--- config.mk ---
export PLATFORM = ihp-sg13g2
export DESIGN_NAME = mbl_msg_initiator
export DESIGN_NICKNAME = d
export VERILOG_FILES = /design/src/rtl/mbl_pkg.sv /design/src/rtl/mbl_tag_tracker.sv /design/src/rtl/mbl_msg_initiator.sv
export SDC_FILE = /design/constraint.sdc
export NUM_CORES = 1
export LEC_CHECK = 0
export BUFFER_PORTS_ARGS = -buffer_cell sg13g2_buf_2
export CAP_MARGIN = 20
export CORE_ASPECT_RATIO = 0.75
export CORE_MARGIN = 24
export CORE_UTILIZATION = 29
export DETAILED_ROUTE_END_ITERATION = 8
export SLEW_MARGIN = 0
export SYNTH_ARGS = -nofsm -noshare
export SYNTH_HDL_FRONTEND = slang
export SYNTH_HIERARCHICAL = 1
export SYNTH_SLANG_ARGS = --single-unit
--- constraint.sdc ---
create_clock -name clk -period 2.56 [get_ports clk]
set_input_delay 0.256 -clock clk [delete_from_list [all_inputs] [get_ports clk]]
set_output_delay 0.256 -clock clk [all_outputs]
set_load 0.05 [all_outputs]
--- src/rtl/mbl_pkg.sv ---
// Shared state encoding, request record and default widths for the mbl message initiator.
// Latency: none, declarations only.
// Backpressure: none, declarations only.
package mbl_pkg;

  localparam int MBL_DATA_W = 32;
  localparam int MBL_TAG_W  = 4;

  typedef enum logic {
    RUN  = 1'b0,
    HALT = 1'b1
  } mbl_state_e;

  typedef struct packed {
    logic [MBL_TAG_W-1:0]  tag;
    logic [MBL_DATA_W-1:0] data;
  } mbl_req_t;

endpackage

--- src/rtl/mbl_tag_tracker.sv ---
// Tag allocation, expected-response tag and in-flight count for the mbl initiator.
// Latency: counters update on the clock edge of the handshake; resp_err is combinational.
// Backpressure: none of its own; the parent gates allocation with the outst value.
module mbl_tag_tracker
  import mbl_pkg::*;
#(
  parameter int TAG_W     = MBL_TAG_W,
  parameter int MAX_OUTST = 8,
  parameter int CNT_W     = $clog2(MAX_OUTST + 1)
) (
  input  logic             clk,
  input  logic             reset,
  input  logic             alloc,
  input  logic             req_fire,
  input  logic             resp_fire,
  input  logic [TAG_W-1:0] resp_tag,
  output logic [TAG_W-1:0] alloc_tag,
  output logic [CNT_W-1:0] outst,
  output logic             resp_err
);

  logic [TAG_W-1:0] tag_cnt_q;
  logic [TAG_W-1:0] exp_tag_q;
  logic [CNT_W-1:0] outst_q;
  logic             none_outst;
  logic             resp_counted;

  assign none_outst   = (outst_q == '0);
  // A response with nothing in flight is flagged but must not disturb the tag or the count.
  assign resp_counted = resp_fire & ~none_outst;

  always_ff @(posedge clk) begin
    if (reset) begin
      tag_cnt_q <= '0;
      exp_tag_q <= '0;
      outst_q   <= '0;
    end else begin
      if (alloc) begin
        tag_cnt_q <= tag_cnt_q + TAG_W'(1);
      end
      if (resp_counted) begin
        exp_tag_q <= exp_tag_q + TAG_W'(1);
      end
      if (req_fire && !resp_counted) begin
        outst_q <= outst_q + CNT_W'(1);
      end else if (!req_fire && resp_counted) begin
        outst_q <= outst_q - CNT_W'(1);
      end
    end
  end

  assign alloc_tag = tag_cnt_q;
  assign outst     = outst_q;
  assign resp_err  = none_outst | (resp_tag != exp_tag_q);

endmodule

--- src/rtl/mbl_msg_initiator.sv ---
// Requester end of the mbl message protocol; response watchdog built only with MBL_INIT_TIMEOUT_EN.
// Latency: one cycle from cmd handshake to msg_req_valid; responses pass to the client combinationally.
// Backpressure: cmd_ready drops when halted, when the in-flight window is full or while the request stalls.
module mbl_msg_initiator
  import mbl_pkg::*;
#(
  parameter int DATA_W      = MBL_DATA_W,
  parameter int TAG_W       = MBL_TAG_W,
  parameter int MAX_OUTST   = 8,
  parameter int TIMEOUT_CYC = 1024
) (
  input  logic              clk,
  input  logic              reset,
  input  logic              cmd_valid,
  output logic              cmd_ready,
  input  logic [DATA_W-1:0] cmd_data,
  output logic              rsp_valid,
  input  logic              rsp_ready,
  output logic [DATA_W-1:0] rsp_data,
  output logic              rsp_err,
  output logic              msg_req_valid,
  input  logic              msg_req_ready,
  output logic [DATA_W-1:0] msg_req_data,
  output logic [TAG_W-1:0]  msg_req_tag,
  input  logic              msg_resp_valid,
  output logic              msg_resp_ready,
  input  logic [DATA_W-1:0] msg_resp_data,
  input  logic [TAG_W-1:0]  msg_resp_tag,
  output logic              msg_busy,
  output logic              halted,
  input  logic              err_clr,
  output logic              timeout_err
);

  localparam int CNT_W = $clog2(MAX_OUTST + 1);

  mbl_state_e        state_q;
  mbl_state_e        state_d;
  logic              req_vld_q;
  logic [DATA_W-1:0] req_data_q;
  logic [TAG_W-1:0]  req_tag_q;
  logic              cmd_fire;
  logic              req_fire;
  logic              resp_fire;
  logic [TAG_W-1:0]  alloc_tag;
  logic [CNT_W-1:0]  outst;
  logic              tag_err;
  logic [CNT_W:0]    inflight;
  logic              room;
  logic              err_evt;
  logic              wd_expire;

  assign cmd_fire  = cmd_valid & cmd_ready;
  assign req_fire  = req_vld_q & msg_req_ready;
  assign resp_fire = msg_resp_valid & msg_resp_ready;

  mbl_tag_tracker #(
    .TAG_W     (TAG_W),
    .MAX_OUTST (MAX_OUTST),
    .CNT_W     (CNT_W)
  ) u_tag_tracker (
    .clk       (clk),
    .reset     (reset),
    .alloc     (cmd_fire),
    .req_fire  (req_fire),
    .resp_fire (resp_fire),
    .resp_tag  (msg_resp_tag),
    .alloc_tag (alloc_tag),
    .outst     (outst),
    .resp_err  (tag_err)
  );

  // The registered-but-unsent request already holds a tag, so it counts against the window.
  assign inflight  = {1'b0, outst} + {{CNT_W{1'b0}}, req_vld_q};
  assign room      = inflight < (CNT_W + 1)'(MAX_OUTST);
  assign cmd_ready = (state_q == RUN) & room & (~req_vld_q | msg_req_ready);

  always_ff @(posedge clk) begin
    if (reset) begin
      req_vld_q <= 1'b0;
    end else if (cmd_fire) begin
      req_vld_q <= 1'b1;
    end else if (msg_req_ready) begin
      req_vld_q <= 1'b0;
    end
  end

  always_ff @(posedge clk) begin
    if (cmd_fire) begin
      req_data_q <= cmd_data;
      req_tag_q  <= alloc_tag;
    end
  end

  assign msg_req_valid  = req_vld_q;
  assign msg_req_data   = req_data_q;
  assign msg_req_tag    = req_tag_q;

  assign msg_resp_ready = rsp_ready;
  assign rsp_valid      = msg_resp_valid;
  assign rsp_data       = msg_resp_data;
  assign rsp_err        = msg_resp_valid & tag_err;

  assign err_evt = (resp_fire & tag_err) | wd_expire;

  always_ff @(posedge clk) begin
    if (reset) begin
      state_q <= RUN;
    end else begin
      state_q <= state_d;
    end
  end

  always_comb begin
    state_d = state_q;
    case (state_q)
      RUN:     if (err_evt) state_d = HALT;
      HALT:    if (err_clr && !err_evt) state_d = RUN;
      default: state_d = RUN;
    endcase
  end

  assign halted   = (state_q == HALT);
  assign msg_busy = req_vld_q | (outst != '0);

`ifdef MBL_INIT_TIMEOUT_EN
  localparam int WD_W = $clog2(TIMEOUT_CYC + 1);

  logic [WD_W-1:0] wd_cnt_q;
  logic            wd_hit;
  logic            wd_idle;
  logic            to_q;
  logic            clr_evt;

  assign wd_hit    = (wd_cnt_q == WD_W'(TIMEOUT_CYC - 1));
  assign wd_idle   = (outst == '0) | resp_fire;
  assign clr_evt   = halted & err_clr;
  // Only the first expiry raises an event, otherwise a stuck count would block err_clr.
  assign wd_expire = ~wd_idle & wd_hit & ~to_q;

  always_ff @(posedge clk) begin
    if (reset) begin
      wd_cnt_q <= '0;
      to_q     <= 1'b0;
    end else begin
      if (wd_idle || clr_evt) begin
        wd_cnt_q <= '0;
      end else if (!wd_hit) begin
        wd_cnt_q <= wd_cnt_q + WD_W'(1);
      end
      if (wd_expire) begin
        to_q <= 1'b1;
      end else if (clr_evt) begin
        to_q <= 1'b0;
      end
    end
  end

  assign timeout_err = to_q;
`else
  logic [31:0] unused_timeout_cyc;

  assign unused_timeout_cyc = TIMEOUT_CYC;
  assign wd_expire          = 1'b0;
  assign timeout_err        = 1'b0;
`endif

endmodule
--- ihp-sg13g2_excerpts/config.mk ---
# Excerpt of ihp-sg13g2/config.mk
# The design's config.mk overrides what is set with ?=.
export DONT_USE_CELLS += \
sg13g2_lgcp_1 \
sg13g2_sighold \
sg13g2_slgcp_1 \
sg13g2_dfrbp_2
export IO_PLACER_V ?= Metal2
export IO_PLACER_H ?= Metal3
export MIN_ROUTING_LAYER    ?= Metal2
export MAX_ROUTING_LAYER    ?= Metal5
--- ihp-sg13g2_excerpts/tech.lef ---
# Excerpt of ihp-sg13g2/lef/sg13g2_tech.lef
LAYER Metal1
  TYPE ROUTING ;
  DIRECTION HORIZONTAL ;
  PITCH 0.42 ;
  WIDTH 0.16 ;
END Metal1
LAYER Metal2
  TYPE ROUTING ;
  DIRECTION VERTICAL ;
  PITCH 0.48 ;
  WIDTH 0.20 ;
END Metal2
LAYER Metal3
  TYPE ROUTING ;
  DIRECTION HORIZONTAL ;
  PITCH 0.42 ;
  WIDTH 0.20 ;
END Metal3
LAYER Metal4
  TYPE ROUTING ;
  DIRECTION VERTICAL ;
  PITCH 0.48 ;
  WIDTH 0.20 ;
END Metal4
LAYER Metal5
  TYPE ROUTING ;
  DIRECTION HORIZONTAL ;
  PITCH 0.42 ;
  WIDTH 0.20 ;
END Metal5
# Excerpt of ihp-sg13g2/lef/sg13g2_stdcell.lef
SITE CoreSite
  CLASS CORE ;
  SIZE 0.48 BY 3.78 ;
END CoreSite
--- ihp-sg13g2_excerpts/setRC.tcl ---
# Excerpt of ihp-sg13g2/setRC.tcl
# Resistance in kohm and capacitance in pF, per um of wire. Final timing uses extracted values instead.
set_layer_rc -layer Metal2 -resistance 2.53519E-03 -capacitance 1.69121E-04
set_layer_rc -layer Metal3 -resistance 1.54329E-03 -capacitance 1.82832E-04
set_layer_rc -layer Metal4 -resistance 6.31424E-04 -capacitance 1.66454E-04
set_layer_rc -layer Metal5 -resistance 6.84051E-04 -capacitance 8.57431E-05
set_wire_rc -signal -resistance 2.07259E-03 -capacitance 1.73072E-04
set_wire_rc -clock -resistance 2.48603E-03 -capacitance 1.44812E-04
--- ihp-sg13g2_excerpts/cells.lib ---
/* An excerpt, not the whole library; the values are those that the flow read. Cells: for some kinds
   of gate, the type with the most total area after synthesis of the first run. It also covers part
   of the worst setup path after layout of the first run. Some of that path's arcs have their delay
   table, in full. Of an arc's conditions, only those that set its delay on the path are kept.
   Everything else is left out. */
/* ihp-sg13g2/lib/sg13g2_stdcell_typ_1p20V_25C.lib */
library (sg13g2_stdcell_typ_1p20V_25C) {
  delay_model : table_lookup;
  capacitive_load_unit (1,pf);
  leakage_power_unit : "1pW";
  time_unit : "1ns";
  voltage_unit : "1V";
  input_threshold_pct_fall : 50;
  input_threshold_pct_rise : 50;
  nom_temperature : 25;
  nom_voltage : 1.2;
  output_threshold_pct_fall : 50;
  output_threshold_pct_rise : 50;
  slew_lower_threshold_pct_fall : 20;
  slew_lower_threshold_pct_rise : 20;
  slew_upper_threshold_pct_fall : 80;
  slew_upper_threshold_pct_rise : 80;
  operating_conditions (sg13g2_stdcell_typ_1p20V_25C) {
    process : 1;
    temperature : 25;
    voltage : 1.2;
  }
  lu_table_template (TIMING_DELAY_7x7ds1) {
    variable_1 : input_net_transition;
    variable_2 : total_output_net_capacitance;
  }
  cell (sg13g2_buf_1) {
    area : 7.2576;
    cell_leakage_power : 110.317;
    pin (X) {
      direction : "output";
      function : "A";
      timing () {
        related_pin : "A";
        timing_sense : positive_unate;
        timing_type : combinational;
        cell_rise (TIMING_DELAY_7x7ds1) {
          index_1 ("0.0186, 0.0966, 0.174, 0.3294, 0.6408, 1.263, 2.5074");
          index_2 ("0.001, 0.0234, 0.039, 0.0648, 0.108, 0.18, 0.3");
          values ( \
            "0.0497009, 0.115315, 0.158891, 0.230819, 0.350969, 0.551218, 0.884669", \
            "0.0829743, 0.149228, 0.192875, 0.26469, 0.385024, 0.585176, 0.91895", \
            "0.103788, 0.170779, 0.214343, 0.286279, 0.406452, 0.606907, 0.940268", \
            "0.132908, 0.202704, 0.246186, 0.317797, 0.437829, 0.63809, 0.971759", \
            "0.172056, 0.249008, 0.292117, 0.363637, 0.483223, 0.683356, 1.01661", \
            "0.224761, 0.315172, 0.358203, 0.429152, 0.5489, 0.747993, 1.08054", \
            "0.295565, 0.406667, 0.45348, 0.525325, 0.64542, 0.845755, 1.1786" \
          );
        }
      }
    }
    pin (A) {
      direction : "input";
      capacitance : 0.00226339;
      rise_capacitance : 0.00229273;
      fall_capacitance : 0.00223405;
    }
  }
  cell (sg13g2_dfrbpq_1) {
    area : 48.9888;
    cell_leakage_power : 510.516;
    pin (Q) {
      direction : "output";
      function : "IQ";
    }
    pin (CLK) {
      direction : "input";
      capacitance : 0.00276968;
      rise_capacitance : 0.00296935;
      fall_capacitance : 0.00253673;
    }
    pin (D) {
      direction : "input";
      capacitance : 0.00141962;
      rise_capacitance : 0.00140953;
      fall_capacitance : 0.00142972;
    }
    pin (RESET_B) {
      direction : "input";
      capacitance : 0.00508666;
      rise_capacitance : 0.00509659;
      fall_capacitance : 0.00507838;
    }
    ff (IQ,IQN) {
      clear : "RESET_B'";
      clocked_on : "CLK";
      next_state : "D";
    }
  }
  cell (sg13g2_mux2_1) {
    area : 18.144;
    cell_leakage_power : 246.339;
    pin (X) {
      direction : "output";
      function : "(!S*A0)+(S*A1)";
      timing () {
        related_pin : "S";
        timing_sense : negative_unate;
        timing_type : combinational;
        when : "(A0 * !A1)";
        cell_fall (TIMING_DELAY_7x7ds1) {
          index_1 ("0.0186, 0.0966, 0.174, 0.3294, 0.6408, 1.263, 2.5074");
          index_2 ("0.001, 0.0234, 0.039, 0.0648, 0.108, 0.18, 0.3");
          values ( \
            "0.138607, 0.204684, 0.240811, 0.299048, 0.395457, 0.555442, 0.821987", \
            "0.171992, 0.237997, 0.274246, 0.332492, 0.428918, 0.58914, 0.855724", \
            "0.193266, 0.259153, 0.295551, 0.353757, 0.450214, 0.610351, 0.876965", \
            "0.223782, 0.289763, 0.326061, 0.384371, 0.480781, 0.640974, 0.90745", \
            "0.268417, 0.334422, 0.370815, 0.429111, 0.525507, 0.685743, 0.952196", \
            "0.330238, 0.396961, 0.433315, 0.491585, 0.588106, 0.748273, 1.01484", \
            "0.412935, 0.481315, 0.517845, 0.576458, 0.672935, 0.833431, 1.0999" \
          );
        }
      }
    }
    pin (A0) {
      direction : "input";
      capacitance : 0.00278055;
      rise_capacitance : 0.00282301;
      fall_capacitance : 0.00273808;
    }
    pin (A1) {
      direction : "input";
      capacitance : 0.00288461;
      rise_capacitance : 0.0029269;
      fall_capacitance : 0.00284232;
    }
    pin (S) {
      direction : "input";
      capacitance : 0.00505031;
      rise_capacitance : 0.00509659;
      fall_capacitance : 0.00500403;
    }
  }
  cell (sg13g2_nor2_1) {
    area : 7.2576;
    cell_leakage_power : 82.9235;
    pin (Y) {
      direction : "output";
      function : "!(A+B)";
    }
    pin (A) {
      direction : "input";
      capacitance : 0.00304068;
      rise_capacitance : 0.00301218;
      fall_capacitance : 0.00306918;
    }
    pin (B) {
      direction : "input";
      capacitance : 0.00291906;
      rise_capacitance : 0.00299277;
      fall_capacitance : 0.00284534;
    }
  }
  cell (sg13g2_or4_1) {
    area : 14.5152;
    pin (X) {
      direction : "output";
      function : "(A+B+C+D)";
      timing () {
        related_pin : "B";
        timing_sense : positive_unate;
        timing_type : combinational;
        cell_rise (TIMING_DELAY_7x7ds1) {
          index_1 ("0.0186, 0.0966, 0.174, 0.3294, 0.6408, 1.263, 2.5074");
          index_2 ("0.001, 0.0234, 0.039, 0.0648, 0.108, 0.18, 0.3");
          values ( \
            "0.0667696, 0.135036, 0.178975, 0.250824, 0.370919, 0.570563, 0.903066", \
            "0.108124, 0.176745, 0.220636, 0.292586, 0.412757, 0.612289, 0.944758", \
            "0.13646, 0.206272, 0.250108, 0.322138, 0.442327, 0.642044, 0.974451", \
            "0.177688, 0.250115, 0.293567, 0.365563, 0.485663, 0.685311, 1.01757", \
            "0.236231, 0.315369, 0.358799, 0.430532, 0.550011, 0.749294, 1.08165", \
            "0.313037, 0.406215, 0.44978, 0.520669, 0.639086, 0.838066, 1.16969", \
            "0.408486, 0.523287, 0.570751, 0.64175, 0.761593, 0.959694, 1.29159" \
          );
        }
      }
    }
    pin (A) {
      direction : "input";
      capacitance : 0.00258785;
      rise_capacitance : 0.00260102;
      fall_capacitance : 0.00257468;
    }
    pin (B) {
      direction : "input";
      capacitance : 0.00249715;
      rise_capacitance : 0.00253225;
      fall_capacitance : 0.00246206;
    }
    pin (C) {
      direction : "input";
      capacitance : 0.00246439;
      rise_capacitance : 0.00251537;
      fall_capacitance : 0.00241342;
    }
    pin (D) {
      direction : "input";
      capacitance : 0.00238229;
      rise_capacitance : 0.00248657;
      fall_capacitance : 0.00227801;
    }
  }
  cell (sg13g2_xor2_1) {
    area : 14.5152;
    cell_leakage_power : 184.817;
    pin (X) {
      direction : "output";
      function : "(A^B)";
    }
    pin (A) {
      direction : "input";
      capacitance : 0.00574527;
      rise_capacitance : 0.00581365;
      fall_capacitance : 0.00567688;
    }
    pin (B) {
      direction : "input";
      capacitance : 0.00513561;
      rise_capacitance : 0.00521677;
      fall_capacitance : 0.00505445;
    }
  }
}
== The excerpt's cells in the synthesized netlist of the first run ==
{| class="wikitable"
|+ Instances and area
! library cell !! count !! total area (um2)
|-
| dfrbpq_1 || 50 || 2449.4
|-
| mux2_1 || 36 || 653.2
|-
| buf_1 || 36 || 261.3
|-
| xor2_1 || 10 || 145.2
|-
| nor2_1 || 12 || 87.1
|-
| or4_1 || 2 || 29.0
|-
| other types (23) || 57 || 596.9
|-
| total || 203 || 4222.1
|}

== Cell delays on the worst setup path of the routed design of the first run ==
Extracted parasitics: loads include the wires, and delays are computed at the effective capacitance, not at the whole load.

* Path type: register to register
* Clock arrival at the launching flip-flop: 0.1713 ns

{| class="wikitable"
|+ Arcs
! library cell !! arc !! edge in and out !! input wire delay (ns) !! slew at the input (ns) !! output load (pF) !! cell delay (ns) !! output arrival (ns)
|-
| dfrbpq_1 || CLK->Q || rise->rise || 0.0000 || 0.0290 || 0.0297 || 0.2439 || 0.4152
|-
| and4_1 || D->X || rise->rise || 0.0002 || 0.1260 || 0.0070 || 0.1976 || 0.6130
|-
| or4_1 || B->X || rise->rise || 0.0000 || 0.0526 || 0.0418 || 0.2044 || 0.8174
|-
| buf_1 || A->X || rise->rise || 0.0001 || 0.1766 || 0.0515 || 0.2488 || 1.0664
|-
| buf_1 || A->X || rise->rise || 0.0017 || 0.2146 || 0.0518 || 0.2576 || 1.3257
|-
| mux2_1 || S->X || rise->fall || 0.0011 || 0.2159 || 0.0036 || 0.2090 || 1.5358
|}

* Arrival: 1.5359 ns
* Data required time: 2.6156 ns
* Setup slack: 1.0798 ns

==> results.sh, run 1 <==
export IMPL_drt_first_pass_iters=4
export IMPL_grt_usage=0.03876
export IMPL_grt_pass1_vias=1759
export IMPL_p_sw_w=0.0004541
export IMPL_slew_headroom=0.9139
export IMPL_switching_share=0.2263
export IMPL_hold_path_startpoint="reset"
export IMPL_cts_buffers=9
export IMPL_crit_type="reg -> reg"
export IMPL_clk_latency_ns=0.17
export IMPL_finalCritPeriodShare=0.5782
export IMPL_die_area_um2=28570
export IMPL_rsz0062_at_grt="false"
export IMPL_fin_nets=389
export IMPL_ant_nets=0
export IMPL_r2r_start="u_tag_tracker/outst[1]$_SDFFE_PP0P_"
export IMPL_leakage_nw=548.6
export IMPL_postCtsHoldBufs=0
export IMPL_clk_pin_slew_worst_paths_ns=0.03
export IMPL_wl_per_cell_um=25.63
export IMPL_ctsResizeCount=0
export IMPL_hold_depth=2
export IMPL_r2r_end="msg_req_data[6]$_DFFE_PP_"
export IMPL_diodes=0
export IMPL_worst_slew_pin_slew_ns=0.2159
export IMPL_worstRegToRegCells=5
export IMPL_nFillCells=872
export IMPL_power_density_nw_per_um2=379.3
export IMPL_ys_warn_count=4
export IMPL_die_h_um=152.5
export IMPL_portBuffers=85
export IMPL_hpwl_um=6708
export IMPL_final_core_util=0.3866
export IMPL_hold_class="in -> reg"
export IMPL_drv_fanout=0
export IMPL_drv_slew=0
export IMPL_multi_input_comb_area_um2=1374
export IMPL_clockBufferDepth=2
export IMPL_pin_count=151
export IMPL_drive_gt1_frac=0.2956
export IMPL_routed_via_density=4.925
export IMPL_synthCells=203
export IMPL_power_internal_w=0.001552
export IMPL_synth_cell_types=29
export IMPL_cts_tree="done"
export IMPL_yosysTopAreaCell="dfrbpq_1"
export IMPL_netlist_area_um2=4222
export IMPL_yosysSeqAreaShare=0.5802
export IMPL_crit_arrival_ns=1.54
export IMPL_totalWireLength_um=8150
export IMPL_grt_max_degree=9
export IMPL_drt_iter0_markers=44
export IMPL_hold_end="u_tag_tracker/exp_tag_q[1]$_SDFFE_PP0P_"
export IMPL_cp_end_kind="register"
export IMPL_cp_start_kind="register"
export IMPL_drc=0
export IMPL_hold_violations=0
export IMPL_regArea_um2=2449
export IMPL_fmax_ghz=0.6756
export IMPL_cap_violations=0
export IMPL_fp_coreArea_um2=13680
export IMPL_netlist_top_cells_area="dfrbpq_1, mux2_1, buf_1, xor2_1, nor2_1"
export IMPL_die_x_um=187.3
export IMPL_synth_top_area_share=0.5802
export IMPL_setup_viol_count_final=0
export IMPL_antenna_found_initial=0
export IMPL_taps=0
export IMPL_post_route_min_period_ns=1.480
export IMPL_grt_pass1_wl_um=12200
export IMPL_ys_ff_latch=50
export IMPL_worstPathRequired_ns=2.62
export IMPL_cp_max_fo=8
export IMPL_initial_core_util=0.3086
export IMPL_status="complete, no violations"
export IMPL_syn2layout_area_growth_pct=25.27
export IMPL_htree_num_levels=3
export IMPL_cts_setup_buffers=0
export IMPL_combPwrFrac=0.178
export IMPL_setup_tns_ns=0
export IMPL_ir_worst_vdd_uv=2509
export IMPL_p_seq_frac=0.592
export IMPL_avgSynthCellArea_um2=20.80
export IMPL_synth_main_ff_cell="dfrbpq_1"
export IMPL_rows=26
export IMPL_clock_skew_ns=0.003329
export IMPL_clockRootBuffer="buf_8"
export IMPL_rrSetupSlack_ns=1.08
export IMPL_gp_congestion=0.5394
export IMPL_dr_total_vias=1566
export IMPL_pwr_share_clk=0.230
export IMPL_overflow=0
export IMPL_cts_sinks=50
[power groups by stage]
stage | combinational [W] | clock (W) | sequential, W
global route | 0.000382 | 0.000514 | 0.00119
finish | 0.000357 | 0.000462 | 0.00119
global placement | 0.000360 | 0 | 0.00120
CTS | 0.000364 | 0.000482 | 0.00119
floorplan | 0.000170 | 0 | 0.00133
detailed placement | 0.000362 | 0 | 0.00120
[critical path: stages, from the launching register on]
cell	delay, ns
dfrbpq_1	0.24
and4_1	0.20
or4_1	0.20
buf_1	0.25
buf_1	0.26
mux2_1	0.21
[cell usage after synthesis, types with 2 or more instances]
cell,n
a21oi_1,5
and2_1,5
buf_1,36
buf_8,3
dfrbpq_1,50
inv_1,4
mux2_1,36
nand2_1,3
nand2b_1,3
nand3_1,2
nand4_1,3
nor2_1,12
nor2b_1,3
nor4_1,5
o21ai_1,4
or2_1,2
or4_1,2
tiehi,2
xnor2_1,4
xor2_1,10
[cell families (layout without fill, tap and decap cells)]
| group | Yosys count | count (layout) | share of synthesized area |
|---|---|---|---|
| other cells | 3 | 51 | 0.005157 |
| flops | 50 | 50 | 0.5802 |
| compound gates | 12 | 12 | 0.02835 |
| xor+xnor | 14 | 14 | 0.04813 |
| buf+inv | 45 | 112 | 0.08939 |
| simple gates | 43 | 43 | 0.09411 |
| mux | 36 | 36 | 0.1547 |
[layout make-up]
class | instances | area share
Clock buffer | 9 | 0.04014
Clock inverter | 6 | 0.006175
Inverter | 4 | 0.004117
Multi-Input combinational cell | 105 | 0.2597
Sequential cell | 50 | 0.4631
Tie cell | 51 | 0.06998
Timing Repair Buffer | 93 | 0.1568
[cells in the final DEF, fill, tap and decap left out, types with 8 or more instances in the layout]
cell,count
dfrbpq_1,50
xor2_1,10
buf_8,9
mux2_1,36
buf_2,85
buf_1,8
tiehi,50
inv_1,10
nor2_1,12
[per-stage QoR]
| stage | total power (W) | setup slack [ns] | instances | hold WS, ns | instance area [um2] |
|---|---|---|---|---|---|
| after detailed placement | 0.001559 | 1.047 | 303 | 0.3089 | 5044 |
| final | 0.002006 | 1.080 | 318 | 0.2741 | 5289 |
| after global placement | 0.001556 | 1.102 | 303 | 0.3082 | 5044 |
| after CTS | 0.002034 | 1.024 | 318 | 0.2598 | 5289 |
| after floorplan | 0.001500 | 1.239 | 251 | 0.3084 | 4570 |
| after global routing | 0.002090 | 0.9338 | 318 | 0.2539 | 5289 |
[worst max path at each step]
stage | from | end | slack, ns | depth (start not counted)
final | u_tag_tracker/outst[1]$_SDFFE_PP0P_ | msg_req_data[6]$_DFFE_PP_ | 1.08 | 5
after global routing | u_tag_tracker/outst[1]$_SDFFE_PP0P_ | msg_req_data[13]$_DFFE_PP_ | 0.93 | 5
after CTS | u_tag_tracker/outst[1]$_SDFFE_PP0P_ | msg_req_data[6]$_DFFE_PP_ | 1.02 | 5
after detailed placement | u_tag_tracker/outst[1]$_SDFFE_PP0P_ | msg_req_data[6]$_DFFE_PP_ | 1.05 | 5
after global placement | u_tag_tracker/outst[1]$_SDFFE_PP0P_ | msg_req_data[11]$_DFFE_PP_ | 1.10 | 5
after floorplan | msg_req_valid$_SDFFE_PP0P_ | u_tag_tracker/alloc_tag[3]$_SDFFE_PP0P_ | 1.24 | 8
[metal layers]
metal	wire length [um]	global-route usage	vias up
Metal1	-	-	865
Metal3	3884	0.06938	20
Metal2	4216	0.08693	681
Metal5	0	0	-
Metal4	49	0.0004608	0
[state kept, by name, summed over array words and instances, names as in the netlist]
register	flops
halted	1
msg_req_data	32
msg_req_tag	4
msg_req_valid	1
u_tag_tracker/alloc_tag	4
u_tag_tracker/exp_tag_q	4
u_tag_tracker/outst	4
No activity file was read; power rests on OpenSTA's default activity.
==> run 2, diff against run 1 <==
- ABC_AREA: default -> 1
- clock period: 2.56 -> 1.45 ns (I/O delays scaled with it)
==> results.sh, run 2 <==
export IMPL_ys_warn_count=4
export IMPL_slew_headroom=0.9236
export IMPL_hold_end="halted$_SDFF_PP0_"
export IMPL_synth_main_ff_cell="dfrbpq_1"
export IMPL_dr_total_vias=2063
export IMPL_hold_class="in -> reg"
export IMPL_pin_count=151
export IMPL_routed_via_density=4.889
export IMPL_cts_setup_buffers=0
export IMPL_cts_sinks=50
export IMPL_clk_latency_ns=0.18
export IMPL_cp_max_fo=8
export IMPL_cpPeakStageDelay_ns=0.21
export IMPL_gp_congestion=0.5283
export IMPL_grt_usage=0.04184
export IMPL_post_route_min_period_ns=1.313
export IMPL_finalCritPeriodShare=0.9053
export IMPL_die_x_um=195.6
export IMPL_design_area_um2=5744
export IMPL_diodes=0
export IMPL_drv_fanout=0
export IMPL_yosysTopAreaCell="dfrbpq_1"
export IMPL_cts_buffers=9
export IMPL_setup_slack_ns=0.1373
export IMPL_crit_type="reg -> out"
export IMPL_worst_slew_pin_slew_ns=0.1917
export IMPL_slowest_stage="dfrbpq_1"
export IMPL_netlist_area_um2=4741
export IMPL_drt_first_pass_iters=4
export IMPL_grt_max_degree=9
export IMPL_r2r_start="u_tag_tracker/outst[3]$_SDFFE_PP0P_"
export IMPL_postCtsHoldBufs=0
export IMPL_cts_tree="done"
export IMPL_ant_nets=0
export IMPL_setup_viol_count_final=0
export IMPL_totalWireLength_um=9575
export IMPL_avgSynthCellArea_um2=15.75
export IMPL_die_area_um2=31050
export IMPL_ctsResizeCount=0
export IMPL_cp_end_kind="output pin"
export IMPL_rsz0062_at_grt="false"
export IMPL_hold_depth=2
export IMPL_cp_depth=6
export IMPL_drc=0
export IMPL_largest_reg_flops=32
export IMPL_dp_slack_ns=0.1587
export IMPL_hold_path_startpoint="reset"
export IMPL_taps=0
export IMPL_ir_worst_vdd_uv=4488
export IMPL_placed_cells=407
export IMPL_r2r_end="msg_req_data[15]$_DFFE_PP_"
export IMPL_dpl_cell_area_um2=5499
export IMPL_overflow=0
export IMPL_syn2layout_area_growth_pct=21.16
export IMPL_crit_arrival_ns=1.17
export IMPL_hold_violations=0
export IMPL_worstPathRequired_ns=1.31
export IMPL_clock_skew_ns=0.002912
export IMPL_die_h_um=158.7
export IMPL_fp_coreArea_um2=15600
export IMPL_leakage_nw=634.9
export IMPL_fin_nets=493
export IMPL_rows=28
export IMPL_drive_gt1_frac=0.3318
export IMPL_synth_cell_types=24
export IMPL_clockRootBuffer="buf_8"
export IMPL_htree_num_levels=3
export IMPL_nFillCells=1056
export IMPL_layout_common_cells="buf_2, nand2_1, dfrbpq_1, tiehi, nand3_1"
export IMPL_portBuffers=85
export IMPL_clk_pin_slew_worst_paths_ns=0.03
export IMPL_drt_iter0_markers=55
export IMPL_grt_pass1_vias=2196
export IMPL_grt_pass1_wl_um=14450
export IMPL_synth_top_area_share=0.5166
export IMPL_power_density_nw_per_um2=685.9
export IMPL_post_synth_top_count_cell="nand2_1"
export IMPL_netlist_top_cells_area="dfrbpq_1, nand2_1, nand2_2, nand3_1, buf_1"
export IMPL_drv_slew=0
export IMPL_synth_common_cells="nand2_1, dfrbpq_1, nand3_1"
export IMPL_clockBufferDepth=2
export IMPL_finalNonFillerCells=422
export IMPL_synthCells=301
export IMPL_hpwl_um=7908
export IMPL_cap_violations=0
export IMPL_rrSetupSlack_ns=0.15
export IMPL_status="complete, no violations"
export IMPL_antenna_found_initial=0
export IMPL_cp_cell_sequence="nor2_2, nand2_1, nor2_2, buf_1, buf_1, buf_2"
export IMPL_yosysSeqAreaShare=0.5166
export IMPL_initial_core_util=0.3040
export IMPL_cp_start_kind="register"
export IMPL_setup_tns_ns=0
export IMPL_crit_family="buffers and inverters"
export IMPL_fmax_ghz=0.7618
export IMPL_wl_per_cell_um=22.69
export IMPL_ys_ff_latch=50
export IMPL_final_common_cell="buf_2"
export IMPL_crit_buf_inv=3
export IMPL_worstRegToRegCells=8
==> run 2: cell types whose count changed after synthesis, sizes merged, moves of 3 or more <==
cell | previous run | this run
nand2 | 3 | 96
mux2 | 36 | 0
nand3 | 2 | 38
inv | 4 | 15
xor2 | 10 | 0
nor3 | 1 | 8
buf | 41 | 47
nor2 | 12 | 18
nor4 | 5 | 0
and2 | 5 | 2
==> run 2: worst max-delay path by stage <==
stage                                             start  slack (ns)                                      end
CTS                 u_tag_tracker/outst[3]$_SDFFE_PP0P_        0.11                                cmd_ready
global route        u_tag_tracker/outst[3]$_SDFFE_PP0P_        0.01                                cmd_ready
detailed placement  u_tag_tracker/outst[3]$_SDFFE_PP0P_        0.16               msg_req_data[15]$_DFFE_PP_
finish              u_tag_tracker/outst[3]$_SDFFE_PP0P_        0.14                                cmd_ready
floorplan                    msg_req_valid$_SDFFE_PP0P_        0.18  u_tag_tracker/alloc_tag[3]$_SDFFE_PP0P_
global placement    u_tag_tracker/outst[3]$_SDFFE_PP0P_        0.21               msg_req_data[20]$_DFFE_PP_
==> run 2: cell type report <==
cell class / count / area, um2 / area share
Inverter: 15 / 85.28 / 0.01485
Sequential cell: 50 / 2449 / 0.4264
Multi-Input combinational cell: 186 / 1678 / 0.2922
Clock buffer: 9 / 212.3 / 0.03696
Tie cell: 51 / 370.1 / 0.06443
Timing Repair Buffer: 105 / 916.3 / 0.1595
Clock inverter: 6 / 32.66 / 0.005685
==> run 2: stage by stage <==
step / util / power (W) / hold slack (ns)
global placement: 0.3526 / 0.003128 / 0.2763
finish: 0.3683 / 0.003940 / 0.1337
CTS: 0.3683 / 0.003992 / 0.1181
global route: 0.3683 / 0.004129 / 0.1213
detailed placement: 0.3526 / 0.003143 / 0.2794
floorplan: - / 0.002991 / 0.1977
==> run 2: kinds of logic after synthesis <==
family,share of synthesized area
AND/OR/NAND/NOR,0.3134
buffers and inverters,0.1248
flip-flops,0.5166
AO/OA/AOI/OAI,0.02220
XOR/XNOR,0.01837
other,0.004592
==> run 2: power by group <==
group	internal (W)	switching [W]
sequential	0.00213	0.0000861
combinational	0.000268	0.000627
clock	0.000469	0.000359
==> run 2: per-layer routing <==
layer | wire length (um) | global-route usage
Metal5 | 0 | 0
Metal4 | 34 | 0.0004211
Metal3 | 4499 | 0.07362
Metal2 | 5041 | 0.09544
